--- src/rtl/masked_rand_gen_if.sv ---
// Seed and fresh-mask handshake bundle between the mask generator and its users.
// master = generator side, slave = seeder/consumer side.
interface masked_rand_gen_if #(
    parameter int RW = 36
);
    logic [63:0]   seed;
    logic          seed_valid;
    logic          seed_ready;
    logic [RW-1:0] r;
    logic          r_valid;
    logic          r_ready;
    logic          reseed_req;

    modport master (
        input  seed, seed_valid, r_ready,
        output seed_ready, r, r_valid, reseed_req
    );

    modport slave (
        output seed, seed_valid, r_ready,
        input  seed_ready, r, r_valid, reseed_req
    );
endinterface

--- src/rtl/masked_rand_gen.sv ---
// Fresh-mask source for the 3-share masked GF(16) multiplier: a 64-bit LFSR advanced
// RW steps per delivered word, with seeding, warm-up and a reseed budget.
module masked_rand_gen #(
    parameter int RW              = 36,
    parameter int WARMUP          = 4,
    parameter int RESEED_INTERVAL = 1024
) (
    input  logic              clk,
    input  logic              rst,
    masked_rand_gen_if.master bus
);
    localparam int              WCW       = $clog2(RESEED_INTERVAL + 1);
    localparam logic [WCW-1:0]  WORD_MAX  = WCW'(RESEED_INTERVAL);
    localparam logic [3:0]      WARM_LAST = 4'(WARMUP - 1);

    typedef enum logic [1:0] {IDLE, WARM, RUN} fsm_t;

    fsm_t           fsm;
    fsm_t           fsm_nxt;
    logic [63:0]    lfsr;
    logic [3:0]     warm_cnt;
    logic [WCW-1:0] word_cnt;
    logic           reseed;
    logic           seed_acc;
    logic           take;

    // RW single steps of x^64+x^63+x^61+x^60+1, unrolled into one cycle.
    function automatic logic [63:0] word_step(input logic [63:0] s);
        logic [63:0] t;
        t = s;
        for (int i = 0; i < RW; i++) begin
            t = {t[62:0], t[63] ^ t[62] ^ t[60] ^ t[59]};
        end
        return t;
    endfunction

    assign seed_acc = bus.seed_valid;
    // A seed in the same cycle as a handshake wins; that word is simply never counted.
    assign take     = (fsm == RUN) && bus.r_ready && !seed_acc;

    always_ff @(posedge clk) begin
        if (rst) begin
            fsm <= IDLE;
        end else begin
            fsm <= fsm_nxt;
        end
    end

    always_comb begin
        fsm_nxt = fsm;
        if (seed_acc) begin
            fsm_nxt = WARM;
        end else begin
            case (fsm)
                WARM:    if (warm_cnt == WARM_LAST) fsm_nxt = RUN;
                default: fsm_nxt = fsm;
            endcase
        end
    end

    always_comb begin
        bus.seed_ready = 1'b1;
        bus.r_valid    = (fsm == RUN);
        bus.r          = lfsr[RW-1:0];
        bus.reseed_req = reseed;
    end

    always_ff @(posedge clk) begin
        if (rst) begin
            lfsr     <= '0;
            warm_cnt <= '0;
            word_cnt <= '0;
            reseed   <= 1'b0;
        end else if (seed_acc) begin
            // An all-zero seed would lock the LFSR at zero forever.
            lfsr     <= (bus.seed == 64'h0) ? 64'h1 : bus.seed;
            warm_cnt <= '0;
            word_cnt <= '0;
            reseed   <= 1'b0;
        end else begin
            if (fsm == WARM) begin
                lfsr     <= word_step(lfsr);
                warm_cnt <= warm_cnt + 4'd1;
            end
            if (take) begin
                lfsr <= word_step(lfsr);
                if (word_cnt != WORD_MAX) begin
                    word_cnt <= word_cnt + 1'b1;
                end
                if (word_cnt == WORD_MAX - 1'b1) begin
                    reseed <= 1'b1;
                end
            end
        end
    end
endmodule
--- src/flat_wrapper.sv ---
// flat-port wrapper written by rule: the top's interface ports become plain ports
module masked_rand_gen_flat 
#(
    parameter int RW              = 36,
    parameter int WARMUP          = 4,
    parameter int RESEED_INTERVAL = 1024
)
  (clk, rst, bus_seed, bus_seed_valid, bus_r_ready, bus_seed_ready, bus_r, bus_r_valid, bus_reseed_req);
  masked_rand_gen_if #(.RW(RW)) bus_i ();
  input  logic clk;
  input  logic rst;
  input wire logic [$bits(bus_i.seed)-1:0] bus_seed;
  input wire logic [$bits(bus_i.seed_valid)-1:0] bus_seed_valid;
  input wire logic [$bits(bus_i.r_ready)-1:0] bus_r_ready;
  output wire logic [$bits(bus_i.seed_ready)-1:0] bus_seed_ready;
  output wire logic [$bits(bus_i.r)-1:0] bus_r;
  output wire logic [$bits(bus_i.r_valid)-1:0] bus_r_valid;
  output wire logic [$bits(bus_i.reseed_req)-1:0] bus_reseed_req;
  assign bus_i.seed = bus_seed;
  assign bus_i.seed_valid = bus_seed_valid;
  assign bus_i.r_ready = bus_r_ready;
  assign bus_seed_ready = bus_i.seed_ready;
  assign bus_r = bus_i.r;
  assign bus_r_valid = bus_i.r_valid;
  assign bus_reseed_req = bus_i.reseed_req;
  masked_rand_gen #(.RW(RW), .WARMUP(WARMUP), .RESEED_INTERVAL(RESEED_INTERVAL)) u_core (.clk(clk), .rst(rst), .bus(bus_i));
endmodule
--- config.mk ---
export PLATFORM = ihp-sg13g2
export DESIGN_NAME = masked_rand_gen_flat
export DESIGN_NICKNAME = d
export VERILOG_FILES = /design/src/rtl/masked_rand_gen_if.sv /design/src/rtl/masked_rand_gen.sv /design/src/flat_wrapper.sv
export SDC_FILE = /design/constraint.sdc
export NUM_CORES = 1
export LEC_CHECK = 0
export ABC_AREA = 1
export ABC_CLOCK_PERIOD_IN_PS = 1370
export BUFFER_PORTS_ARGS = -buffer_cell sg13g2_buf_1
export CORE_AREA = 20 20 149 152
export DETAILED_ROUTE_END_ITERATION = 7
export DIE_AREA = 0 0 169 172
export GPL_ROUTABILITY_DRIVEN = 0
export PLACE_DENSITY = 0.85
export SLEW_MARGIN = 0
export SYNTH_ARGS = -nofsm -noshare
export SYNTH_HDL_FRONTEND = slang
export SYNTH_SLANG_ARGS = --single-unit
--- constraint.sdc ---
create_clock -name clk -period 1.37 [get_ports clk]
set_clock_uncertainty 0.15 [all_clocks]
set_input_delay 0.137 -clock clk [delete_from_list [all_inputs] [get_ports clk]]
set_output_delay 0.137 -clock clk [all_outputs]
set_load 0.01 [all_outputs]
### Word level (Yosys, flattened, before mapping)

Cells that the tools add are included.

* bits in registers: 82
* input bits: 68
* output and inout bits: 39

* add/sub/neg operators: 2
* equal/unequal tests: 5
* muxes and demuxes: 7
* bitwise operators: 108
* reductions and logical operators: 12

Operators by type and width (count)
* two-way mux 64 bit: 4
* XOR 1 bit: 108
* zero test 64 bit: 1
* adder 11 x 1 -> 11 bit (second input constant): 1
* == test 11 x 10 -> 1 bit (second input constant): 1
* inequality test 11 bit (second input constant): 1
* AND reduction 2 bit: 4
* adder 4 x 1 -> 4 bit (second input constant): 1
* == test 4 x 2 -> 1 bit (second input constant): 1
* nonzero test 2 bit: 2
* two-way mux 1 bit: 3
* nonzero test 3 bit: 1
* == test 2 x 1 -> 1 bit (second input constant): 1
* == test 2 bit (second input constant): 1
* logical AND 1 bit: 2
* OR reduction 2 bit: 1
* zero test 1 bit: 1

### Depth between registers and ports, before layout

Gate-level depths: netlist of run 1.

* word-level depth: 6
* mapped depth: 10

### Worst setup path before layout of run 1

Ideal clock, no wire load.

* path kind: register to register
* start: register u_core.fsm[1]
* end: register u_core.word_cnt[5]
* arrival time: 0.853 ns
* required time: 1.092 ns
* slack: 0.239 ns
* cell stages (with the launch flop): 11
* clock period less this slack: 1.131 ns
* path through: dfrbpq_1 > inv_4 > nor2_2 > nand2_2 > nor2_2 > inv_2 > a21oi_2 > nand2_2 > nor2_2 > nor2_2 > nor3_2

* cells in the longest elaborated chain, start to end: 4

RTL lines
* start: declaration: RTL line masked_rand_gen.sv:18 `fsm_t fsm;`
* start signal: assignment: RTL line masked_rand_gen.sv:45 `fsm <= fsm_nxt;`
* == test 2 bit
* named net bus_r_valid: RTL line flat_wrapper.sv:17 `output wire logic [$bits(bus_i.r_valid)-1:0] bus_r_valid;`
* logical AND 1 bit (2 in series): RTL line masked_rand_gen.sv:39 `assign take = (fsm == RUN) && bus.r_ready && !seed_acc;`
* AND reduction 2 bit (no line)
* end signal: assignment: RTL line masked_rand_gen.sv:88 `word_cnt <= word_cnt + 1'b1;`
* end: declaration: RTL line masked_rand_gen.sv:22 `logic [WCW-1:0] word_cnt;`

The timed path passes the listed nets, and every way through them passes these cells.
A chain may end at the register's enable or synchronous reset.

### Worst setup path after layout of run 1

* start: register u_core.fsm[1]
* end: register u_core.lfsr[36]

* cells in the longest elaborated chain, start to end: 5

RTL lines
* == test 2 bit: RTL line masked_rand_gen.sv:39
* logical AND 1 bit (2 in series): RTL line masked_rand_gen.sv:39
* two-way mux 64 bit: RTL line masked_rand_gen.sv:85 `if (take) begin`
* two-way mux 64 bit: RTL line masked_rand_gen.sv:74 `end else if (seed_acc) begin`
* end signal: assignment: RTL line masked_rand_gen.sv:76 `lfsr <= (bus.seed == 64'h0) ? 64'h1 : bus.seed;`
* end signal: assignment: RTL line masked_rand_gen.sv:82 `lfsr <= word_step(lfsr);`
* end signal: assignment: RTL line masked_rand_gen.sv:86 `lfsr <= word_step(lfsr);`
* end: declaration: RTL line masked_rand_gen.sv:20 `logic [63:0] lfsr;`

Parallel ways exist; a longest one is shown, timed or not.

==> run metrics, run 1 <==
non-filler cells, final=930; I/O Buffers=105; final hold viol count=0; Main synth FF type=dfrbpq_1; 1st-iter DRT viols=471; Final HPWL DP=17.6 mm; setup TNS=0 ns; Metal4 Use GR=approximately 2.1%; Crit Reg-Reg Startpoint=u_core.fsm[1]; GR Overflow Total=0; tap cells=0; # nets final=986; # H-tree levels=4; Worst Setup SP=u_core.fsm[1]; clk slew on worst S/H paths=0.04 ns; fin crit share=between 90% and 100%; TritonCTS clock tree=done; final slew viol count=0; Fill cells=roughly 700; syn avg cell area=about 14 µm²; CTS buffer count=17; number of routed nets with antenna violations=0; internal power consumption=4.90 mW; pwr dens=around 520 nW/µm²; Max VDD drop=0.00686 V; nature of the critical path endpoint=flip-flop; Metal3 usage=15.3%; count leader, synth=a21oi_1; GR peak layer=Metal2; Hold Crit Start=bus_seed_valid; switch share=23.3%; CP Max Fanout=8; DR vias=5,637; CP Launch Type=flip-flop; CP Class=reg -> reg; Ys Warns=1; die width=around 170 µm; Syn Inst Count=656; synth top area cells=dfrbpq_1 43%, a21oi_1 11%, nor2_1 6.6%; Mapped Area=slightly above 9000 µm²; Sink Count=82; first-pass GRT wire length=roughly 38 mm; Post-Route Utilization=73.8%; Setup-failing EPs final=0; GR Util All Layers=11.6%; Routed WL=between 20 and 25 mm; Comb pwr share=18.3%; final worst slack=~0.063 ns; synth cell count leaders=115 x a21oi_1, 84 x nor2_1, 82 x dfrbpq_1; chip height=172 µm; largest net degree at the start of global routing=17; Distinct cells, synth=27; Clock Tree Root=buf_4; vias in the first global route=5,474; routed vias/inst=6.06; Flop pwr share=56.3%; failing checks=max-fanout violations; number of max-cap violations=0; Metal2 usage=31.4%; NetSw=roughly 1.5 mW; Tmin final=about 1.3 ns; Slew headroom=90.6%; status=complete, but fails checks; initial antenna violation count=0; core area=16,500 µm²; RSZ-0062 raised after global routing=yes; Leakage Power=about 360 nW; number of diodes=0; Placement Setup Slack=0.0564 ns; DP Cell Count=around 830; class of the worst hold path=in -> reg; Clock Power Share=around a quarter; Storage cell area=4020 µm²; standard-cell row count=34; area of the multi-input gates=4350 µm²; DRC Markers=0; DIE AREA=29,100 µm²; fmax=765 MHz; initial cell density of the core=56.0%; pins over their fanout limit=1; share of cells above drive strength 1=6.34%; Routed wire per std cell=between 20 and 30 µm; Tightest Pin Transition=0.235 ns; Post-DP Area=10,600 µm²; post-synth top area cell=dfrbpq_1; CP Data Arrival Time=1.37 ns; Layout area overhead=31.7%; cell area after layout=~12,000 µm²; Worst-Skew Late Latency=0.34 ns; Top-Level Pins=107; FF+latch count, synth=82; post-synthesis sequential area ratio=43.4%; worst endpoint required time=1.43 ns; Max Root-Sink Buffers=2; Synth top area share=between 40% and 50%; first drt pass iteration count=5
[metrics by stage]
step           total power [mW]  hold WS [ns]
6_report                   6.39        0.0327
3_5_place_dp               4.61         0.137
5_1_grt                    6.58        0.0154
2_1_floorplan              4.27         0.109
4_1_cts                    6.30        0.0131
3_3_place_gp               4.57         0.120
[per-layer routing]
metal | share of wire [%] | wire, µm | up-vias
Metal4 | 12 | 2880 | 4
Metal3 | 38 | 9470 | 408
Metal1 | - | - | 2662
Metal5 | 0.068 | 17 | -
Metal2 | 50 | 12500 | 2563
[cells in the final DEF (no fill, tap or decap), types with 3 or more instances in the layout]
cell / instances
dfrbpq_1: 81
nor2b_1: 5
nor3_1: 13
o21ai_1: 46
buf_8: 24
nor2_2: 5
nand2_1: 70
nor2_1: 84
inv_1: 62
buf_1: 144
xor2_1: 29
a21oi_1: 115
buf_4: 3
xnor2_1: 41
a221oi_1: 25
nand3_1: 4
buf_2: 14
dlygate4sd3_1: 66
tiehi: 83
[path summary, 6_finish.rpt]
path / end / slack (ns) / depth (start not counted)
worst max-delay path: u_core.lfsr[36] / 0.06 / 9
worst min-delay path: u_core.fsm[0] / 0.03 / 4
worst max register to register: u_core.lfsr[36] / 0.06 / 9
worst min register to register: u_core.warm_cnt[3] / 0.14 / 1
[repair_timing]
| item | CTS | global route |
|---|---|---|
| setup endpoints to repair | 0 | 16 |
| hold buffers | 66 | 0 |
| gates resized for setup | 0 | 5 |
| setup buffers | 0 | 5 |
| endpoints found under the hold margin | 66 | 0 |
[power groups by stage]
stage | clock [mW] | combinational, mW | sequential, mW
detailed placement | 0 | 0.990 | 3.62
global route | 1.72 | 1.26 | 3.60
CTS | 1.60 | 1.12 | 3.59
global placement | 0 | 0.959 | 3.61
finish | 1.62 | 1.17 | 3.59
floorplan | 0 | 0.697 | 3.58
[registers in the layout, indices dropped and copies added, names as in the netlist]
| register | cells |
|---|---|
| u_core.lfsr | 64 |
| u_core.fsm | 2 |
| u_core.word_cnt | 11 |
| u_core.bus.reseed_req | 1 |
| u_core.warm_cnt | 4 |
[logic make-up (layout without fill, tap and decap cells)]
kind of cell	after synthesis	in the layout	synth area share, %
simple gates	191	191	16.1
xor+xnor	70	70	11.0
flops	82	82	43.4
compound gates	187	187	19.8
other cells	1	83	0.0783
buf+inv	125	317	9.69
[critical path: stages, from the launching register on]
cell,delay [ns]
dfrbpq_2,0.21
inv_4,0.03
nor2_2,0.08
nand2_2,0.08
and2_2,0.13
inv_4,0.07
buf_2,0.13
buf_2,0.14
o21ai_1,0.07
a21oi_1,0.09
[layout make-up]
class	instances	area share, %
clock buffers	17	3.21
clock inverters	14	0.624
inverters	52	2.44
multi-input cells	448	35.6
flip-flops and latches	82	32.9
tie cells	83	4.94
repair buffers	234	20.2
Note: power is estimated with default switching activity, not from simulation.
==> run 2: changes to the inputs <==
--- a/config.mk
+++ b/config.mk
@@ -8,11 +8,11 @@
 export ABC_AREA = 1
 export ABC_CLOCK_PERIOD_IN_PS = 1370
 export BUFFER_PORTS_ARGS = -buffer_cell sg13g2_buf_1
-export CORE_AREA = 20 20 149 152
+export CORE_AREA = 20 20 184 187
 export DETAILED_ROUTE_END_ITERATION = 7
-export DIE_AREA = 0 0 169 172
+export DIE_AREA = 0 0 204 207
 export GPL_ROUTABILITY_DRIVEN = 0
-export PLACE_DENSITY = 0.85
+export PLACE_DENSITY = 0.57
 export SLEW_MARGIN = 0
 export SYNTH_ARGS = -nofsm -noshare
 export SYNTH_HDL_FRONTEND = slang
==> run metrics, run 2 (synthesized netlist as in run 1, its figures left out) <==
status=complete, but fails checks; failing checks=max-fanout violations; clk slew on worst S/H paths=0.03 ns (about the same); DR vias=4,909 (-13%); Worst R2R Setup Slack=0.13 ns (+0.07 ns); die width=204 µm (+21%); # nets final=988 (+0.20%); first-pass GRT wire length=34.2 mm (-9.1%); 1st-iter DRT viols=184 (-61%); most common library cell in the layout ignoring fill and taps=buf_1; routed vias/inst=5.27 (-13%); Tightest Pin Transition=0.227 ns (-0.00802 ns); number of diodes=0 (unchanged); tap cells=0 (unchanged); worst r2r path cells=7 (-2); final worst slack=0.129 ns (+0.0657 ns); standard-cell row count=43 (+26%); final slew viol count=0 (unchanged); Metal3 WL=9.94 mm (+5.0%); CP Max Fanout=8 (unchanged); GR Util All Layers=7.28% (-4.3 points); WL Metal4=626 µm (-78%); Routed wire per std cell=24.2 µm (-9.7%); pins over their fanout limit=1 (unchanged); Top reg by flops=u_core.lfsr; Layout area overhead=34.8%; fmax=806 MHz (+5.3%); final hold viol count=0 (unchanged); share of cells above drive strength 1=5.58% (-0.76 points); vias in the first global route=5,186 (-5.3%); Critical R2R Capture=u_core.lfsr[17]; DRC Markers=0 (unchanged); Largest register FFs=64 (unchanged); Cell Chain, Critical Path=nor2b_1, nor2_1, and2_2, buf_2, buf_2, a21oi_1, a221oi_1; Slew headroom=91.0% (+0.32 points); CP Data Arrival Time=1.24 ns (-0.13 ns); Clock Tree Root=buf_8; GR Overflow Total=0 (unchanged); most frequent cells in the layout=153 x buf_1, 115 x a21oi_1, 84 x nor2_1; CP Class=reg -> reg; Max VDD drop=0.00452 V (-34%); Max Root-Sink Buffers=2 (unchanged); Setup-failing EPs final=0 (unchanged); Worst Hold End=u_core.lfsr[39]; CP max-delay cell=dfrbpq_2; CTS buffer count=17 (unchanged); number of max-cap violations=0 (unchanged); Final HPWL DP=18.0 mm (+2.4%); setup TNS=0 ns (unchanged); DIE AREA=42,200 µm² (+45%); TritonCTS clock tree=done; Routed WL=22.5 mm (-9.5%); worst endpoint required time=1.37 ns (-0.06 ns); Leakage Power=941 nW (+160%); first drt pass iteration count=4 (-1); Tmin final=1.24 ns (-0.0657 ns); hold depth=5 (+1); hold_ws=0.0869 ns (+0.0542 ns); non-filler cells, final=932 (+0.22%); Worst Setup SP=u_core.fsm[0]; Crit Reg-Reg Startpoint=u_core.fsm[0]; pwr dens=584 nW/µm² (+12%); Placement Setup Slack=0.0371 ns (-0.0193 ns); Max stage delay on crit path=0.19 ns (-0.02 ns); cell repeated most along the worst path=buf_2; Top-Level Pins=107 (unchanged); initial antenna violation count=0 (unchanged); Worst-Skew Late Latency=0.30 ns (-0.04 ns); total design power=7.30 mW (+14%); largest net degree at the start of global routing=17 (unchanged); nature of the critical path endpoint=flip-flop; number of routed nets with antenna violations=0 (unchanged); RSZ-0062 raised after global routing=no; I/O Buffers=105 (unchanged); wl on Metal2=11.9 mm (-4.7%); core area=26,600 µm² (+61%); top flop regs=u_core.lfsr x64, u_core.word_cnt x11, u_core.warm_cnt x4; initial cell density of the core=34.8% (-21 points); DP Cell Count=833 (+0.60%); chip height=207 µm (+20%); # H-tree levels=4 (unchanged); fin crit share=90.6% (-4.8 points); Fill cells=1,661 (+140%); CP Launch Type=flip-flop; Sink Count=82 (unchanged); class of the worst hold path=in -> reg; Hold Crit Start=bus_seed_valid
run 2: worst max path at each step:
stage | endpoint | slack, ns | cells past startpoint
after floorplan | u_core.word_cnt[5] | 0.24 | 10
after global routing | u_core.lfsr[27] | 0.004 | 7
after CTS | u_core.lfsr[5] | 0.02 | 7
after detailed placement | u_core.lfsr[35] | 0.04 | 9
final | u_core.lfsr[17] | 0.13 | 7
after global placement | u_core.lfsr[27] | 0.04 | 7
run 2: per-layer routing:
layer   vias up  global-route usage (%)  part of all wire (%)
Metal2     2147                    18.2                    53
Metal5        -                       0                  0.13
Metal3      102                    11.7                    44
Metal4        2                  0.0743                   2.8
Metal1     2658                       -                     -
run 2: layout make-up:
cell class	instances	area [µm²]	area share, %
Multi-Input combinational cell	448	4350	34.8
Sequential cell	82	4020	32.2
Timing Repair Buffer	236	2400	19.2
Clock buffer	17	749	6.00
Clock inverter	14	76.2	0.610
Tie cell	83	602	4.82
Inverter	52	298	2.38
run 2: critical path: cells and delay by family, from the launching register on:
family                 cells  cell delay [ns]
AOI/OAI and AO/OA          2             0.18
and+or+nand+nor            3             0.29
buffers and inverters      2             0.28
DFF                        1             0.19
run 2: report_power, final:
| part | total (mW) | switching [mW] | internal [mW] |
|---|---|---|---|
| registers | 3.59 | 0.111 | 3.48 |
| clock network | 2.60 | 0.824 | 1.78 |
| logic | 1.11 | 0.609 | 0.502 |
| total | 7.30 | 1.54 | 5.76 |
run 2: metrics by stage:
step,area (µm²),utilization [%]
detailed placement,10600,39.7
finish,12500,47.0
CTS,12500,46.9
global placement,10600,39.7
floorplan,9860,-
global route,12500,47.0
run 2: repair_timing:
item	in CTS	in global routing
hold buffers	66	0
setup endpoints to repair	0	38
setup buffers	0	2
hold endpoints to repair	66	0
resized for setup	0	6
==> run 3: changes to the inputs <==
--- a/config.mk
+++ b/config.mk
@@ -5,14 +5,15 @@
 export SDC_FILE = /design/constraint.sdc
 export NUM_CORES = 1
 export LEC_CHECK = 0
-export ABC_AREA = 1
 export ABC_CLOCK_PERIOD_IN_PS = 1370
 export BUFFER_PORTS_ARGS = -buffer_cell sg13g2_buf_1
-export CORE_AREA = 20 20 184 187
+export CELL_PAD_IN_SITES_DETAIL_PLACEMENT = 1
+export CELL_PAD_IN_SITES_GLOBAL_PLACEMENT = 1
+export CORE_AREA = 20 20 188 191
 export DETAILED_ROUTE_END_ITERATION = 7
-export DIE_AREA = 0 0 204 207
+export DIE_AREA = 0 0 208 211
 export GPL_ROUTABILITY_DRIVEN = 0
-export PLACE_DENSITY = 0.57
+export PLACE_DENSITY = 0.68
 export SLEW_MARGIN = 0
 export SYNTH_ARGS = -nofsm -noshare
 export SYNTH_HDL_FRONTEND = slang
==> run metrics, run 3 <==
status=complete, but fails checks; failing checks=max-fanout violations; TritonCTS clock tree=done; Distinct cells, synth=34 (+26%); hold_ws=0.0137 ns (-0.0732 ns); hold depth=4 (-1); Final HPWL DP=20.1 mm (+12%); clk slew on worst S/H paths=0.03 ns (about the same); Critical R2R Capture=u_core.word_cnt[8]; 1st-iter DRT viols=193 (+4.9%); # H-tree levels=4 (unchanged); class of the worst hold path=in -> reg; worst endpoint required time=1.39 ns (+0.02 ns); largest net degree at the start of global routing=17 (unchanged); Worst-Skew Late Latency=0.30 ns (about the same); DR vias=4,760 (-3.0%); vias in the first global route=5,198 (+0.23%); first-pass GRT wire length=37.5 mm (+9.8%); number of max-cap violations=0 (unchanged); Worst R2R Setup Slack=0.09 ns (-0.04 ns); Routed wire per std cell=29.2 µm (+21%); first drt pass iteration count=4 (unchanged); Top reg by flops=u_core.lfsr; Hold Crit Start=bus_seed[22]; count leader, synth=dfrbpq_1; Sink Count=82 (unchanged); final slew viol count=0 (unchanged); Slew headroom=88.7% (-2.3 points); CP max-delay cell=dlygate4sd3_1; RSZ-0062 raised after global routing=yes; Max VDD drop=0.0962 V (+2000%); syn avg cell area=16.0 µm² (+13%); synth top area cells=dfrbpq_1 42%, xnor2_1 9.0%, mux2_1 6.2%; Layout area overhead=28.7%; die width=208 µm (+2.0%); share of cells above drive strength 1=6.46% (+0.88 points); number of diodes=0 (unchanged); worst r2r path cells=4 (-3); most common library cell in the layout ignoring fill and taps=buf_1; Synth top area share=41.5% (-1.8 points); CP Max Fanout=2 (-6); switch share=21.6% (+0.47 points); wl on Metal2=13.2 mm (+11%); cell area after layout=12,500 µm² (-0.35%); tap cells=0 (unchanged); Top-Level Pins=107 (unchanged); GR Overflow Total=0 (unchanged); initial cell density of the core=34.7% (-0.12 points); Placement Setup Slack=-0.139 ns (-0.176 ns); synth cell count leaders=82 x dfrbpq_1, 76 x nor2_1, 60 x xnor2_1; post-synth top area cell=dfrbpq_1; CP Class=in -> reg; Max Root-Sink Buffers=2 (unchanged); internal power consumption=5.85 mW (+1.6%); Syn Inst Count=604 (-7.9%); DRC Markers=0 (unchanged); most frequent cells in the layout=148 x buf_1, 83 x tiehi, 80 x dfrbpq_1; CP Launch Type=input port; Tightest Pin Transition=0.283 ns (+0.0565 ns); Flop pwr share=48.8% (-0.3 points); Leakage Power=955 nW (+1.5%); top flop regs=u_core.lfsr x64, u_core.word_cnt x11, u_core.warm_cnt x4; FF+latch count, synth=82 (unchanged); Ys Warns=1 (unchanged); CTS buffer count=17 (unchanged); number of routed nets with antenna violations=0 (unchanged); Setup-failing EPs final=0 (unchanged); Main synth FF type=dfrbpq_1; final hold viol count=0 (unchanged); cell repeated most along the worst path=buf_2; GR Util All Layers=7.63% (+0.34 points); nature of the critical path endpoint=flip-flop; I/O Buffers=105 (unchanged); DP Cell Count=781 (-6.2%); final worst slack=0.0660 ns (-0.0626 ns); Largest register FFs=64 (unchanged); Max stage delay on crit path=0.36 ns (+0.17 ns); Clock Tree Root=buf_8; standard-cell row count=44 (+2.3%); Post-DP Area=10,900 µm² (+3.4%); post-synthesis sequential area ratio=41.5% (-1.8 points); fmax=767 MHz (-4.8%); fin crit share=95.2% (+4.6 points); Metal3 WL=11.1 mm (+12%); Comb pwr share=16.0% (+0.8 points); initial antenna violation count=0 (unchanged); Tmin final=1.30 ns (+0.0626 ns); setup TNS=0 ns (unchanged); core area=27,900 µm² (+4.7%); CP Data Arrival Time=1.32 ns (+0.08 ns); Crit Reg-Reg Startpoint=u_core.word_cnt[3]; pwr dens=599 nW/µm² (+2.5%); # nets final=907 (-8.2%); Cell Chain, Critical Path=dlygate4sd3_1, buf_1, nor4_2, buf_2, nand4_1, buf_2, or4_1, a221oi_1; non-filler cells, final=851 (-8.7%); chip height=211 µm (+1.9%); NetSw=1.61 mW (+4.5%); DIE AREA=43,900 µm² (+3.9%); routed vias/inst=5.59 (+6.2%); Clock Power Share=35.1% (-0.5 points); Routed WL=24.8 mm (+10%); WL Metal4=450 µm (-28%); Mapped Area=9670 µm² (+4.4%); Worst Hold End=u_core.lfsr[22]; pins over their fanout limit=1 (unchanged)
==> run 3: cell count changes in the layout (fill, tap and decap cells not counted), moves of 24 or more <==
cell	delta
a21oi_1	-90
nand2_1	-65
inv_1	-42
nand3b_1	+36
mux2_1	+33
dlygate4sd3_1	-27
a221oi_1	-24
and2_1	+24
==> run 3: routing by layer <==
| layer | vias up | GRT usage (%) | share of wire (%) |
|---|---|---|---|
| Metal2 | 2213 | 18.9 | 53 |
| Metal5 | - | 0 | 0 |
| Metal1 | 2492 | - | - |
| Metal4 | 0 | 0 | 1.8 |
| Metal3 | 55 | 12.2 | 45 |
==> run 3: cell families after synthesis <==
family | synth area share [%]
buf+inv | 8.37
xor+xnor | 12.9
mux | 6.19
flops | 41.5
simple gates | 23.0
compound gates | 7.90
other cells | 0.0750
==> run 3: worst max path at each step <==
stage,to,depth (start not counted),startpoint
3_5_place_dp,u_core.lfsr[0],6,bus_seed[55]
4_1_cts,u_core.lfsr[0],8,bus_seed[26]
3_3_place_gp,u_core.lfsr[0],6,bus_seed[55]
5_1_grt,u_core.lfsr[0],7,bus_seed[59]
6_report,u_core.lfsr[0],8,bus_seed[26]
2_1_floorplan,u_core.word_cnt[6],4,u_core.word_cnt[2]
==> run 3: repair_timing <==
item / 4_1_cts / 5_1_grt
endpoints found under the setup margin: 0 / 16
hold buffers: 39 / 0
setup buffers: 0 / 1
resized for setup: 0 / 9
endpoints found under the hold margin: 39 / 0
==> run 3: worst max-delay path: cells and delay by family <==
| kind | cells | cell delay (ns) |
|---|---|---|
| AO/OA/AOI/OAI | 1 | 0.14 |
| buffers and inverters | 4 | 0.66 |
| AND/OR/NAND/NOR | 3 | 0.38 |
==> run 3: stage by stage <==
stage	power, mW	utilization (%)
2_1_floorplan	4.43	-
3_3_place_gp	4.78	39.2
3_5_place_dp	4.80	39.2
4_1_cts	7.51	44.5
5_1_grt	7.75	44.7
6_report	7.46	44.7
==> run 3: area by class of cell <==
| cell class | count | area (µm²) |
|---|---|---|
| clock buffer | 17 | 749 |
| inverter | 7 | 39.9 |
| clock inverter | 14 | 76.2 |
| sequential | 82 | 4020 |
| timing repair buffer | 211 | 2060 |
| tie | 83 | 602 |
| fill | 1961 | 15400 |
| multi-input combinational | 437 | 4900 |
==> run 3: power groups by stage <==
stage / clock network, mW / registers [mW] / logic, mW
3_5_place_dp: 0 / 3.67 / 1.12
3_3_place_gp: 0 / 3.66 / 1.12
5_1_grt: 2.77 / 3.66 / 1.32
4_1_cts: 2.67 / 3.64 / 1.20
2_1_floorplan: 0 / 3.61 / 0.815
6_report: 2.62 / 3.64 / 1.20
